**src/rtl/main_file_cpu_oci_trace_capture.sv**
```systemverilog
// OCI DCT trace capture: FWFT FIFO with valid/ready drain, saturating drop counter
// and RUN/FLUSH/DONE end-of-test sequencer. Optional macro: TRACE_TIMESTAMP_EN.
module main_file_cpu_oci_trace_capture #(
    parameter int DCT_W = 30,
    parameter int CNT_W = 4,
    parameter int DEPTH = 16,
    parameter int OVF_W = 8,
    parameter int TS_W  = 32
) (
    input  logic                    clk,
    input  logic                    reset_n,
    input  logic                    dct_valid,
    input  logic [DCT_W-1:0]        dct_buffer,
    input  logic [CNT_W-1:0]        dct_count,
    input  logic                    test_ending,
    input  logic                    test_has_ended,
    output logic                    trc_valid,
    input  logic                    trc_ready,
    output logic [DCT_W-1:0]        trc_data,
    output logic [CNT_W-1:0]        trc_count,
`ifdef TRACE_TIMESTAMP_EN
    output logic [TS_W-1:0]         trc_tstamp,
`endif
    output logic [$clog2(DEPTH):0]  fill_level,
    output logic [OVF_W-1:0]        overflow_cnt,
    output logic [1:0]              state,
    output logic                    done
);

    localparam int PTR_W = $clog2(DEPTH);
    localparam int LVL_W = PTR_W + 1;
`ifdef TRACE_TIMESTAMP_EN
    localparam int ENTRY_W = DCT_W + CNT_W + TS_W;
`else
    localparam int ENTRY_W = DCT_W + CNT_W;
`endif

    if (DEPTH < 2 || (DEPTH & (DEPTH - 1)) != 0 || TS_W < 1) begin : g_param_check
        $error("main_file_cpu_oci_trace_capture: DEPTH must be a power of two >= 2, TS_W >= 1");
    end

    typedef enum logic [1:0] {
        ST_RUN   = 2'b00,
        ST_FLUSH = 2'b01,
        ST_DONE  = 2'b10
    } state_t;

    state_t             state_q;
    logic [PTR_W-1:0]   wr_ptr;
    logic [PTR_W-1:0]   rd_ptr;
    logic [ENTRY_W-1:0] mem [DEPTH];
    logic [ENTRY_W-1:0] wr_entry;
    logic [ENTRY_W-1:0] head;
    logic               full;
    logic               push;
    logic               pop;
    logic               drop;

    function automatic logic [OVF_W-1:0] sat_inc(input logic [OVF_W-1:0] v);
        return (&v) ? v : v + 1'b1;
    endfunction

    assign full      = (fill_level == LVL_W'(DEPTH));
    assign trc_valid = (fill_level != '0);
    assign pop       = trc_valid & trc_ready;
    // A pop in the same cycle frees the head slot, so a full FIFO still accepts.
    assign push      = dct_valid & (state_q == ST_RUN) & (~full | pop);
    assign drop      = dct_valid & (state_q == ST_RUN) & full & ~pop;

`ifdef TRACE_TIMESTAMP_EN
    logic [TS_W-1:0] ts_cnt;

    always_ff @(posedge clk or negedge reset_n) begin
        if (!reset_n) ts_cnt <= '0;
        else          ts_cnt <= ts_cnt + 1'b1;
    end

    assign wr_entry   = {ts_cnt, dct_count, dct_buffer};
    assign trc_tstamp = trc_valid ? head[ENTRY_W-1 -: TS_W] : '0;
`else
    assign wr_entry   = {dct_count, dct_buffer};
`endif

    // Head outputs are gated so an empty FIFO presents zeros, including after reset.
    assign head      = mem[rd_ptr];
    assign trc_data  = trc_valid ? head[DCT_W-1:0] : '0;
    assign trc_count = trc_valid ? head[DCT_W +: CNT_W] : '0;
    assign state     = state_q;

    always_ff @(posedge clk) begin
        if (push) mem[wr_ptr] <= wr_entry;
    end

    always_ff @(posedge clk or negedge reset_n) begin
        if (!reset_n) begin
            wr_ptr       <= '0;
            rd_ptr       <= '0;
            fill_level   <= '0;
            overflow_cnt <= '0;
        end else begin
            if (push) wr_ptr <= wr_ptr + 1'b1;
            if (pop)  rd_ptr <= rd_ptr + 1'b1;
            case ({push, pop})
                2'b10:   fill_level <= fill_level + 1'b1;
                2'b01:   fill_level <= fill_level - 1'b1;
                default: fill_level <= fill_level;
            endcase
            if (drop) overflow_cnt <= sat_inc(overflow_cnt);
        end
    end

    always_ff @(posedge clk or negedge reset_n) begin
        if (!reset_n) begin
            state_q <= ST_RUN;
            done    <= 1'b0;
        end else begin
            case (state_q)
                ST_RUN: begin
                    if (test_ending || test_has_ended) state_q <= ST_FLUSH;
                end
                ST_FLUSH: begin
                    // The pop that empties the FIFO completes the drain in the same cycle.
                    if (test_has_ended &&
                        (fill_level == '0 || (fill_level == LVL_W'(1) && pop))) begin
                        state_q <= ST_DONE;
                        done    <= 1'b1;
                    end
                end
                ST_DONE: begin
                    state_q <= ST_DONE;
                end
                default: begin
                    state_q <= ST_RUN;
                    done    <= 1'b0;
                end
            endcase
        end
    end

endmodule

```
**config.mk**
```make
export PLATFORM = asap7
export DESIGN_NAME = main_file_cpu_oci_trace_capture
export DESIGN_NICKNAME = d
export VERILOG_FILES = /design/src/rtl/main_file_cpu_oci_trace_capture.sv
export SDC_FILE = /design/constraint.sdc
export NUM_CORES = 1
export LEC_CHECK = 0
export BUFFER_PORTS_ARGS = -buffer_cell BUFx4_ASAP7_75t_R
export CORE_UTILIZATION = 35
export CORNER = TC
export CTS_BUF_LIST = BUFx8_ASAP7_75t_R
export CTS_CLUSTER_SIZE = 24
export DETAILED_ROUTE_END_ITERATION = 7
export PLACE_DENSITY = 0.48
export SLEW_MARGIN = 20
export SYNTH_ARGS = -nofsm -noshare
export SYNTH_HDL_FRONTEND = slang
export SYNTH_SLANG_ARGS = --single-unit
```
**constraint.sdc**
```tcl
# times in ps, capacitances in fF
create_clock -name clk -period 780 [get_ports clk]
set_clock_uncertainty 20 [all_clocks]
set_input_delay 39 -clock clk [delete_from_list [all_inputs] [get_ports clk]]
set_output_delay 39 -clock clk [all_outputs]
set_load 2 [all_outputs]
```
==> key figures, run 1 <==
Drt
  – DR iter-0 viols: roughly 550
  – Remaining routing DRC violations: 0
  – Routed Antenna Nets: 0
  – Final WL: 9.25 mm
  – Via count: about 25,000
  – First-pass DRT Iterations: 5
  – DR WL/cell: about 2.8 microns
  – Vias/cell: about 7.6

STA
  – Fin. max-slew vios: 0
  – Slew of the pin with the lowest slew margin: ~260 ps
  – Fin crit share: 0.853
  – Unrepaired setup endpoints after global routing: no
  – Setup WS post-layout: approximately 110 ps
  – Max Clock Freq: approximately 1.5 GHz
  – Final Hold Vio Count: 0
  – Post-Route Setup TNS: 0 ps
  – Final setup vio count: 0
  – Slew headroom: 0.179
  – Crit path time final: 665 ps

Cells and area
  – Area of the multi-input gates: about 190 sq um
  – Register area: roughly 170 sq um
  – # fillers: 5,136
  – Fraction of layout cells with a size suffix above 1: 0.262
  – Antenna Cells: 0
  – Final nets: between 3,000 and 4,000
  – Final core occ: 0.376
  – Area grow syn2layout: 6.89%

Setup path
  – Critical Path, Cell by Cell: BUFx6f > BUFx10 > BUFx24 > BUFx24 > AND2x2 > AO21x1 > AOI22x1 > OA21x2 > AO32x1 > BUFx4
  – Critical Path RT: between 700 and 800 ps
  – Reg2reg start: fill_level[0]
  – CP Class: reg2out
  – CP bufs+invs: 5
  – Critical Path Fanout Max: 83
  – Most used cell, CP: BUFx24
  – Crit path DAT: 606 ps
  – Crit path launch type: flip-flop
  – Timing startpoint of the critical path: rd_ptr[0]
  – Crit end category: output port
  – Critical-path top delay cell: DFFASRHQNx1
  – Max incr delay on CP: between 70 and 80 ps
  – Top delay family on crit path: buffers and inverters

Job
  – Max Cap Violations: 0

Synth
  – Syn. warnings: 1
  – Dominant synthesized flop cell: DFFHQNx1
  – Syn Area/Cell: between 0.1 and 0.15 sq um
  – Mapped Cells: between 2,000 and 3,000
  – Post-Syn Area: about 380 sq um
  – Distinct cells, synth: 31
  – Async S/R FF share, synth: 0.0423
  – Sequential-to-total area share from yosys stat: 0.438
  – Synthesis-stage register bit count: about 570

Die
  – IO Count: roughly 90
  – Cell row count: between 100 and 150
  – Die area: about 1200 sq um
  – Core Region: approximately 1100 sq um
  – Initial Util: 0.352
  – Die width: about 35 microns
  – Die height: ~35 microns

Power and ir drop
  – Total power: 4.25 mW
  – Lkg Pwr: about 360 nW
  – PwrDens: 10,400 nW/um^2
  – VDD IR max: about 4400 uV

Placement
  – IO Port Bufs: 90
  – Detailed-placement wirelength estimate: 5.31 mm
  – RePlAce Congestion: 0.536
  – Setup slack after placement: around 250 ps

CTS
  – Clock root cell: BUFx8
  – Later-pin clock latency in the skew report: 93 ps
  – TritonCTS Buffers: between 70 and 80
  – Clock buffer depth: 3
  – CTS sink cnt: between 500 and 600
  – Clk slew on worst S/H paths: 15 ps
  – TritonCTS clock tree: built
  – H-tree levels: 3

GRT
  – Global route total overflow: 0
  – Largest net degree at the start of global routing: between 150 and 200
  – All-Layer GR Usage: 0.0888
  – First-pass GRT wire length: about 14 mm
  – Vias in the first global route: between 20,000 and 25,000

Min path
  – Hold path startpoint: trc_ready
  – Hold Path Class: in2reg

Outcome
  – Status: completed
synth_stat cells (4+ instances only):
master,count,area (sq um)
AND2x2,180,15.7
AND3x1,9,0.787
AND4x1,6,0.612
AND5x2,7,2.04
AO21x1,622,54.4
AO21x2,30,3.06
AO32x1,36,4.20
AOI22x1,36,5.25
BUFx2,189,13.8
BUFx3,37,3.24
BUFx4f,26,3.03
BUFx6f,16,2.33
DFFASRHQNx1,24,9.10
DFFHQNx1,544,159
INVx1,129,5.64
NAND2x1,173,15.1
NOR2x1,488,42.7
OA211x2,104,12.1
OA21x2,138,14.1
OAI21x1,71,8.28
OR3x1,38,3.32
OR4x1,4,0.408
OR5x1,4,0.467
XNOR2x2,14,2.25
report_power, final:
group	switching, mW	internal, mW
combinational	0.859	0.973
clock	0.315	0.404
sequential	0.247	1.46
what timing repair did:
action,in CTS,in global routing
resized for setup,0,0
hold buffers,82,0
setup buffers,0,0
endpoints found under the hold margin,576,0
cell type report:
| class | count | area share |
|---|---|---|
| inverter | 129 | 0.0140 |
| tie | 24 | 0.00256 |
| clock buffer | 92 | 0.0393 |
| tap | 306 | 0.0218 |
| multi-input combinational | 1971 | 0.455 |
| sequential | 568 | 0.410 |
| timing repair buffer | 218 | 0.0540 |
| clock inverter | 27 | 0.00328 |
cells by family after synthesis:
group | after synthesis | share of synthesized area
flops | 568 | 0.438
other cells | 1 | 0.000114
xor+xnor | 14 | 0.00586
compound gates | 1042 | 0.267
simple gates | 915 | 0.214
buf+inv | 400 | 0.0752
placed cells by master, fill, tap and decap left out, drive strengths merged:
| master | Yosys | layout |
|---|---|---|
| NOR2 | 488 | 488 |
| DFFASRHQN | 24 | 24 |
| NOR3 | 1 | 1 |
| OA211 | 104 | 104 |
| AO21 | 652 | 652 |
| AND4 | 6 | 6 |
| AOI211 | 2 | 2 |
| OAI21 | 71 | 71 |
| NAND3 | 2 | 2 |
| OR3 | 38 | 38 |
| AOI22 | 36 | 36 |
| NAND2 | 173 | 173 |
| AOI21 | 3 | 3 |
| TIEHI | 1 | 24 |
| AND3 | 9 | 9 |
| AND2 | 180 | 180 |
| OR5 | 4 | 4 |
| OR2 | 3 | 3 |
| INV | 129 | 156 |
| AND5 | 7 | 7 |
| OA21 | 138 | 138 |
| BUF | 271 | 310 |
| DFFHQN | 544 | 544 |
| OR4 | 4 | 4 |
| AO32 | 36 | 36 |
| XNOR2 | 14 | 14 |
registers in the layout, summed over array words and instances, names as in the netlist:
register / cells
done: 1
wr_ptr: 4
fill_level: 5
overflow_cnt: 8
rd_ptr: 4
state: 2
mem: 544
per-layer routing:
layer | share of wire | track usage | wire length, microns | vias up
M2 | 0.44 | 0.218 | 4090 | 14300
M1 | - | - | - | 9887
M4 | 0.058 | 0.0191 | 540 | 167
M3 | 0.48 | 0.179 | 4430 | 1014
M6 | 0 | 0 | 0 | 0
M5 | 0.021 | 0.0151 | 191 | 0
M7 | 0 | 0 | 0 | -
tightest hold or removal path, stage by stage:
cell and delay, ps:
BUFx2 15, BUFx4 27, INVx1 12, AOI211x1 19
AOI22x1 15, OAI21x1 8
metrics by stage:
step                      area (sq um)  hold slack (ps)  cells
after detailed placement           384             33.4   3130
after global routing               409             5.51   3335
after global placement             383             33.1   3126
after CTS                          408            0.990   3331
after floorplan                    384            -2.16   2963
final                              409             9.92   3335
final timing paths:
path	to	cells past startpoint	slack (ps)
worst max-delay path	trc_data[7]	10	115
worst min-delay path	fill_level[4]	6	10
min in group asynchronous	fill_level[3]	5	10
max in group asynchronous	overflow_cnt[6]	5	697
worst min register to register	done	1	41
worst max register to register	mem[9][4]	6	253
No activity file was read; power rests on OpenSTA's default activity.
==> inputs of run 2 (changes only) <==
--- a/config.mk
+++ b/config.mk
@@ -6,12 +6,12 @@
 export NUM_CORES = 1
 export LEC_CHECK = 0
 export BUFFER_PORTS_ARGS = -buffer_cell BUFx4_ASAP7_75t_R
+export CORE_MARGIN = 1
 export CORE_UTILIZATION = 35
 export CORNER = TC
 export CTS_BUF_LIST = BUFx8_ASAP7_75t_R
 export CTS_CLUSTER_SIZE = 24
 export DETAILED_ROUTE_END_ITERATION = 7
-export PLACE_DENSITY = 0.48
 export SLEW_MARGIN = 20
 export SYNTH_ARGS = -nofsm -noshare
 export SYNTH_HDL_FRONTEND = slang
==> constraint.sdc (replaced) <==
# times in ps, capacitances in fF
create_clock -name clk -period 818 [get_ports clk]
set_clock_uncertainty 20 [all_clocks]
set_input_delay 40.9 -clock clk [delete_from_list [all_inputs] [get_ports clk]]
set_output_delay 40.9 -clock clk [all_outputs]
set_load 2 [all_outputs]
==> key figures, run 2 (synthesis results as in run 1) <==
GRT
  – Largest net degree at the start of global routing: 199 (+22%)
  – First-pass GRT wire length: 12.6 mm (-7.6%)
  – Vias in the first global route: 22,200 (-2.9%)
  – Global route total overflow: 0 (unchanged)
  – All-Layer GR Usage: 0.0806 (-0.00818)

Drt
  – Vias/cell: 7.57 (-0.64%)
  – Routed Antenna Nets: 0 (unchanged)
  – DR iter-0 viols: 620 (+12%)
  – Remaining routing DRC violations: 0 (unchanged)
  – DR WL/cell: 2.52 microns (-9.1%)
  – Final WL: 8.41 mm (-9.1%)
  – Via count: 25,200 (-0.73%)
  – First-pass DRT Iterations: 4 (-1)

Die
  – Die height: 35.1 microns (unchanged)
  – Cell row count: 122 (unchanged)
  – IO Count: 91 (unchanged)
  – Initial Util: 0.352 (unchanged)
  – Die area: 1230 sq um (unchanged)
  – Core Region: 1090 sq um (unchanged)
  – Die width: 35.1 microns (unchanged)

Placement
  – Post-Place Cells: 3,124 (-0.19%)
  – RePlAce Congestion: 0.543 (+1.3%)
  – Detailed-placement wirelength estimate: 4.77 mm (-10%)
  – Setup slack after placement: 275 ps (+21.0 ps)
  – IO Port Bufs: 90 (unchanged)

Setup path
  – Crit path launch type: flip-flop
  – Critical Path Fanout Max: 39 (-53%)
  – CP Class: reg2out
  – Crit end category: output port
  – Reg2reg start: fill_level[0]
  – R2R Setup Slk: 268 ps (+15 ps)
  – R2R depth: 6 (unchanged)
  – RR Endpoint: mem[9][3]
  – Crit path DAT: 552 ps (-55 ps)
  – Critical Path RT: 757 ps (+36 ps)
  – Timing startpoint of the critical path: rd_ptr[1]

CTS
  – CTS sink cnt: 568 (unchanged)
  – Post-CTS Resized: 0 (unchanged)
  – H-tree levels: 3 (unchanged)
  – TritonCTS clock tree: built
  – Later-pin clock latency in the skew report: 91 ps (-2 ps)
  – TritonCTS Buffers: 69 (-6.8%)
  – Clock root cell: BUFx8
  – Clk slew on worst S/H paths: 15 ps (about the same)
  – Clock buffer depth: 3 (unchanged)

Min path
  – Hold Path Class: in2reg
  – Hold path startpoint: dct_valid
  – Min-Delay Endpoint: fill_level[4]
  – WHS Path Cells: 5 (-1)

STA
  – Setup WS post-layout: 205 ps (+90.7 ps)
  – Crit path time final: 613 ps
  – Slew of the pin with the lowest slew margin: 262 ps (-1.01 ps)
  – Unrepaired setup endpoints after global routing: no
  – Post-Route Setup TNS: 0 ps (unchanged)
  – Fin crit share: 0.749
  – Fin. max-slew vios: 0 (unchanged)
  – Slew headroom: 0.182 (+0.00317)
  – Final Hold Vio Count: 0 (unchanged)
  – Max Clock Freq: about 1.6 GHz
  – Final setup vio count: 0 (unchanged)

Cells and area
  – Max reg flops: 544 (unchanged)
  – Area grow syn2layout: 6.77%
  – Register area: 168 sq um (unchanged)
  – Antenna Cells: 0 (unchanged)
  – Cell Count, Final, Fillers Out: 3,332 (-0.090%)
  – # fillers: 5,146 (+0.19%)
  – Most common cell after layout, fill and taps aside: AO21x1
  – Largest regs: mem x544, overflow_cnt x8, fill_level x5
  – Area of the multi-input gates: 186 sq um (unchanged)
  – Commonest non-fill, non-tap cells in the layout: AO21x1 (622), DFFHQNx1 (544), NOR2x1 (488), AND2x2 (180), NAND2x1 (173)
  – Final nets: 3,018 (-0.26%)
  – Fraction of layout cells with a size suffix above 1: 0.261 (-0.000401)
  – Biggest register: mem

Power and ir drop
  – PwrDens: 9850 nW/um^2 (-5.3%)
  – Lkg Pwr: 359 nW (-0.18%)
  – Total power: 4.03 mW (-5.4%)
  – VDD IR max: 3700 uV (-15%)

Outcome
  – Status: completed

Job
  – Max Cap Violations: 0 (unchanged)
[run 2: cell types whose count changed in the layout (fill, tap and decap cells not counted), sizes merged]
cell,change
INV,+1
BUF,-4
[run 2: cell type report]
type                       count  area share
tap                          306      0.0218
sequential                   568       0.410
multi-input combinational   1971       0.456
clock inverter                28     0.00346
tie                           24     0.00257
clock buffer                  91      0.0389
inverter                     129      0.0140
timing repair buffer         215      0.0532
[run 2: layer usage]
layer / global-route usage / vias to the layer above / routed length (microns)
M1: - / 9876 / -
M2: 0.205 / 14100 / 3770
M3: 0.154 / 1067 / 3850
M4: 0.0180 / 165 / 572
M5: 0.0162 / 0 / 211
M6: 0 / 0 / 0
M7: 0 / - / 0
[run 2: where the power goes]
part | internal (mW) | switching (mW)
Clock | 0.382 | 0.299
Sequential | 1.39 | 0.234
Combinational | 0.923 | 0.802
Total | 2.69 | 1.33
[run 2: timing repair]
| item | in CTS | in global routing |
|---|---|---|
| setup buffers | 0 | 0 |
| hold buffers | 81 | 0 |
| endpoints found under the hold margin | 574 | 0 |
[run 2: worst max-delay path, stage by stage (launching register included)]
cell and delay, ps:
DFFASRHQNx1 69, BUFx3 64, BUFx3 96, AND2x2 69, AOI22x1 32, OA21x2 26, AO32x1 32, BUFx4 30
[run 2: worst max-delay path by stage]
| stage | end | slack, ps | depth (start not counted) |
|---|---|---|---|
| global route | trc_data[29] | 186 | 7 |
| detailed placement | mem[9][12] | 275 | 6 |
| finish | trc_data[29] | 205 | 7 |
| global placement | mem[9][3] | 287 | 6 |
| CTS | trc_data[29] | 196 | 8 |
| floorplan | mem[10][13] | 485 | 9 |
[run 2: metrics by stage]
stage / hold slack [ps] / cell area, sq um / util
after detailed placement: 34.2 / 383 / 0.352
after global placement: 34.4 / 382 / 0.351
final: 11.1 / 409 / 0.376
after floorplan: -0.263 / 384 / -
after CTS: 4.05 / 406 / 0.373
after global routing: 7.39 / 409 / 0.376
==> inputs of run 3 (changes only) <==
--- a/config.mk
+++ b/config.mk
@@ -5,6 +5,7 @@
 export SDC_FILE = /design/constraint.sdc
 export NUM_CORES = 1
 export LEC_CHECK = 0
+export ABC_AREA = 1
 export BUFFER_PORTS_ARGS = -buffer_cell BUFx4_ASAP7_75t_R
 export CORE_MARGIN = 1
 export CORE_UTILIZATION = 35
==> constraint.sdc (replaced) <==
# times in ps, capacitances in fF
create_clock -name clk -period 530 [get_ports clk]
set_clock_uncertainty 20 [all_clocks]
set_input_delay 26.5 -clock clk [delete_from_list [all_inputs] [get_ports clk]]
set_output_delay 26.5 -clock clk [all_outputs]
set_load 2 [all_outputs]
==> key figures, run 3 <==
GRT
  – Largest net degree at the start of global routing: 96 (-52%)
  – First-pass GRT wire length: 17.9 mm (+42%)
  – Vias in the first global route: 29,500 (+33%)
  – All-Layer GR Usage: 0.0928 (+0.0122)
  – Global route total overflow: 0 (unchanged)

Placement
  – Detailed-placement wirelength estimate: 6.80 mm (+42%)
  – RePlAce Congestion: 0.541 (-0.50%)
  – Post-Place Cells: 4,331 (+39%)
  – Placed Area: 491 sq um (+28%)
  – IO Port Bufs: 90 (unchanged)

Synth
  – Synthesis-stage register bit count: 568 (unchanged)
  – Async S/R FF share, synth: 0.0423 (unchanged)
  – Dominant synthesized flop cell: DFFHQNx1
  – Synth top cells by count: NOR2x1 (899), AOI21x1 (653), INVx1 (614)
  – Top-count cell post-synth: NOR2x1
  – Syn. warnings: 1 (unchanged)
  – Largest area contributor in the netlist: DFFHQNx1
  – Sequential-to-total area share from yosys stat: 0.342 (-0.0961)
  – Syn Area/Cell: 0.119 sq um (-8.9%)
  – Dominant cells by area after synthesis: DFFHQNx1 (32%), NOR2x1 (16%), AOI21x1 (16%)
  – Post-Syn Area: 490 sq um (+28%)
  – Yosys top cell area share: 0.323 (-0.0909)
  – Distinct cells, synth: 31 (unchanged)
  – Mapped Cells: 4,135 (+41%)

Job
  – Max Cap Violations: 0 (unchanged)

Setup path
  – Critical Path Fanout Max: 89 (+130%)
  – Critical Path RT: 484 ps (-274 ps)
  – Crit path DAT: 470 ps (-82 ps)
  – CP Class: reg2out
  – Crit path launch type: flip-flop
  – Crit end category: output port

STA
  – Fin. max-slew vios: 0 (unchanged)
  – Final setup vio count: 0 (unchanged)
  – Post-Route Setup TNS: 0 ps (unchanged)
  – Slew headroom: 0.0961 (-0.0856)
  – Fin crit share: 0.975
  – Slew of the pin with the lowest slew margin: 289 ps (+27.4 ps)
  – Final Hold Vio Count: 0 (unchanged)
  – Max Clock Freq: 1.94 GHz
  – Crit path time final: a little over 500 ps
  – Unrepaired setup endpoints after global routing: no
  – Fin Hold WS: 8.71 ps (-2.44 ps)

Power and ir drop
  – PwrDens: 15,000 nW/um^2 (+53%)
  – Lkg Pwr: 406 nW (+13%)
  – VDD IR max: 11,600 uV (+210%)
  – Total power: 7.74 mW (+92%)

Cells and area
  – # fillers: 6,863 (+33%)
  – Max reg flops: 544 (unchanged)
  – Commonest non-fill, non-tap cells in the layout: NOR2x1 (899), AOI21x1 (653), INVx1 (641), DFFHQNx1 (544), NAND2x1 (438)
  – Final nets: 4,191 (+39%)
  – Biggest register: mem
  – Fraction of layout cells with a size suffix above 1: 0.129 (-0.133)
  – Most common cell after layout, fill and taps aside: NOR2x1
  – Antenna Cells: 0 (unchanged)
  – Largest regs: mem x544, overflow_cnt x8, fill_level x5
  – Cell Count, Final, Fillers Out: 4,547 (+36%)
  – Finished Cell Area: 515 sq um (+26%)
  – Area grow syn2layout: 4.97%

Drt
  – Vias/cell: 7.33 (-3.2%)
  – Via count: 33,300 (+32%)
  – Routed Antenna Nets: 0 (unchanged)
  – DR WL/cell: 2.67 microns (+5.9%)
  – First-pass DRT Iterations: 4 (unchanged)
  – Remaining routing DRC violations: 0 (unchanged)
  – Final WL: 12.2 mm (+45%)
  – DR iter-0 viols: 342 (-45%)

Die
  – Die area: 1560 sq um (+26%)
  – IO Count: 91 (unchanged)
  – Initial Util: 0.352 (+0.000530)
  – Die height: 39.4 microns (+12%)
  – Cell row count: 138 (+13%)
  – Core Region: 1390 sq um (+28%)
  – Die width: 39.4 microns (+12%)

CTS
  – Postcts setup bufs: 0 (unchanged)
  – H-tree levels: 3 (unchanged)
  – TritonCTS clock tree: built
  – Clk slew on worst S/H paths: 15 ps (about the same)
  – CTS sink cnt: 568 (unchanged)
  – Clock root cell: BUFx8
  – Later-pin clock latency in the skew report: 94 ps (+3 ps)
  – Clock buffer depth: 3 (unchanged)
  – TritonCTS Buffers: 71 (+2.9%)

Min path
  – Hold Path Class: in2reg

Outcome
  – Status: completed
## run 3: cell count changes in the layout (fill, tap and decap cells not counted), moves of 30 or more
cell	before	now
NOR2x2	0	153
OR3x1	38	70
AO21x1	622	142
INVx1	148	641
AND2x2	180	5
AOI22x1	36	103
AOI21x1	3	653
AO21x2	30	0
OA21x2	138	3
OAI21x1	71	114
NOR2x1	488	899
AO32x1	36	0
OA211x2	104	1
NAND2x1	173	438
## run 3: metal layers
| metal | vias to the layer above | global-route usage | wire length (microns) |
|---|---|---|---|
| M3 | 1435 | 0.200 | 6190 |
| M4 | 180 | 0.0163 | 915 |
| M1 | 12700 | - | - |
| M2 | 19000 | 0.217 | 4840 |
| M5 | 0 | 0.0149 | 207 |
| M6 | 0 | 0 | 0 |
| M7 | - | 0 | 0 |
## run 3: power breakdown
part | switching [mW] | internal, mW
clock | 0.478 | 0.549
sequential | 0.211 | 2.40
combinational | 2.75 | 1.35
## run 3: worst max-delay path, cell delays in order, from the launching register on
cell	delay, ps
DFFASRHQNx1	83
BUFx8	75
NOR2x1	42
OAI21x1	23
AOI21x1	18
OAI21x1	24
AOI21x1	27
BUFx4	42
## run 3: what timing repair did
action,4_1_cts,5_1_grt
resized for setup,0,1
hold endpoints to repair,583,0
hold buffers,93,0
endpoints found under the setup margin,0,8
## run 3: cell type report
class	instances	area, sq um	share of cell area
Clock inverter	39	1.87	0.00362
Tie cell	24	1.05	0.00204
Clock buffer	84	14.7	0.0285
Timing Repair Buffer	260	24.8	0.0482
Multi-Input combinational cell	2611	268	0.520
Sequential cell	568	168	0.326
Inverter	615	27.1	0.0526
Tap cell	346	10.1	0.0196
## run 3: per-stage QoR
step           worst slack (ps)  utilization
4_1_cts                    4.79        0.370
3_5_place_dp               82.8        0.353
2_1_floorplan               176            -
5_1_grt                  0.0480        0.370
6_report                   13.3        0.370
3_3_place_gp               90.2        0.353
## run 3: path summary, 6_finish.rpt
path / startpoint / to / slack (ps) / cells after the start
min in group asynchronous: reset_n / overflow_cnt[0] / 13 / 6
worst min register to register: mem[0][0] / mem[0][0] / 46 / 3
worst max-delay path: rd_ptr[0] / trc_data[2] / 13 / 7
max in group asynchronous: reset_n / rd_ptr[3] / 441 / 6
worst min-delay path: dct_buffer[1] / mem[1][1] / 9 / 5
worst max register to register: fill_level[1] / mem[5][33] / 79 / 9
## run 3: logic make-up after synthesis
logic type | count (synthesis) | share of synthesized area
DFF | 568 | 0.342
xor gates and xnor gates | 17 | 0.00556
and+or+nand+nor | 1578 | 0.301
other | 1 | 0.0000892
buffers and inverters | 955 | 0.113
AOI/OAI and AO/OA | 1016 | 0.239
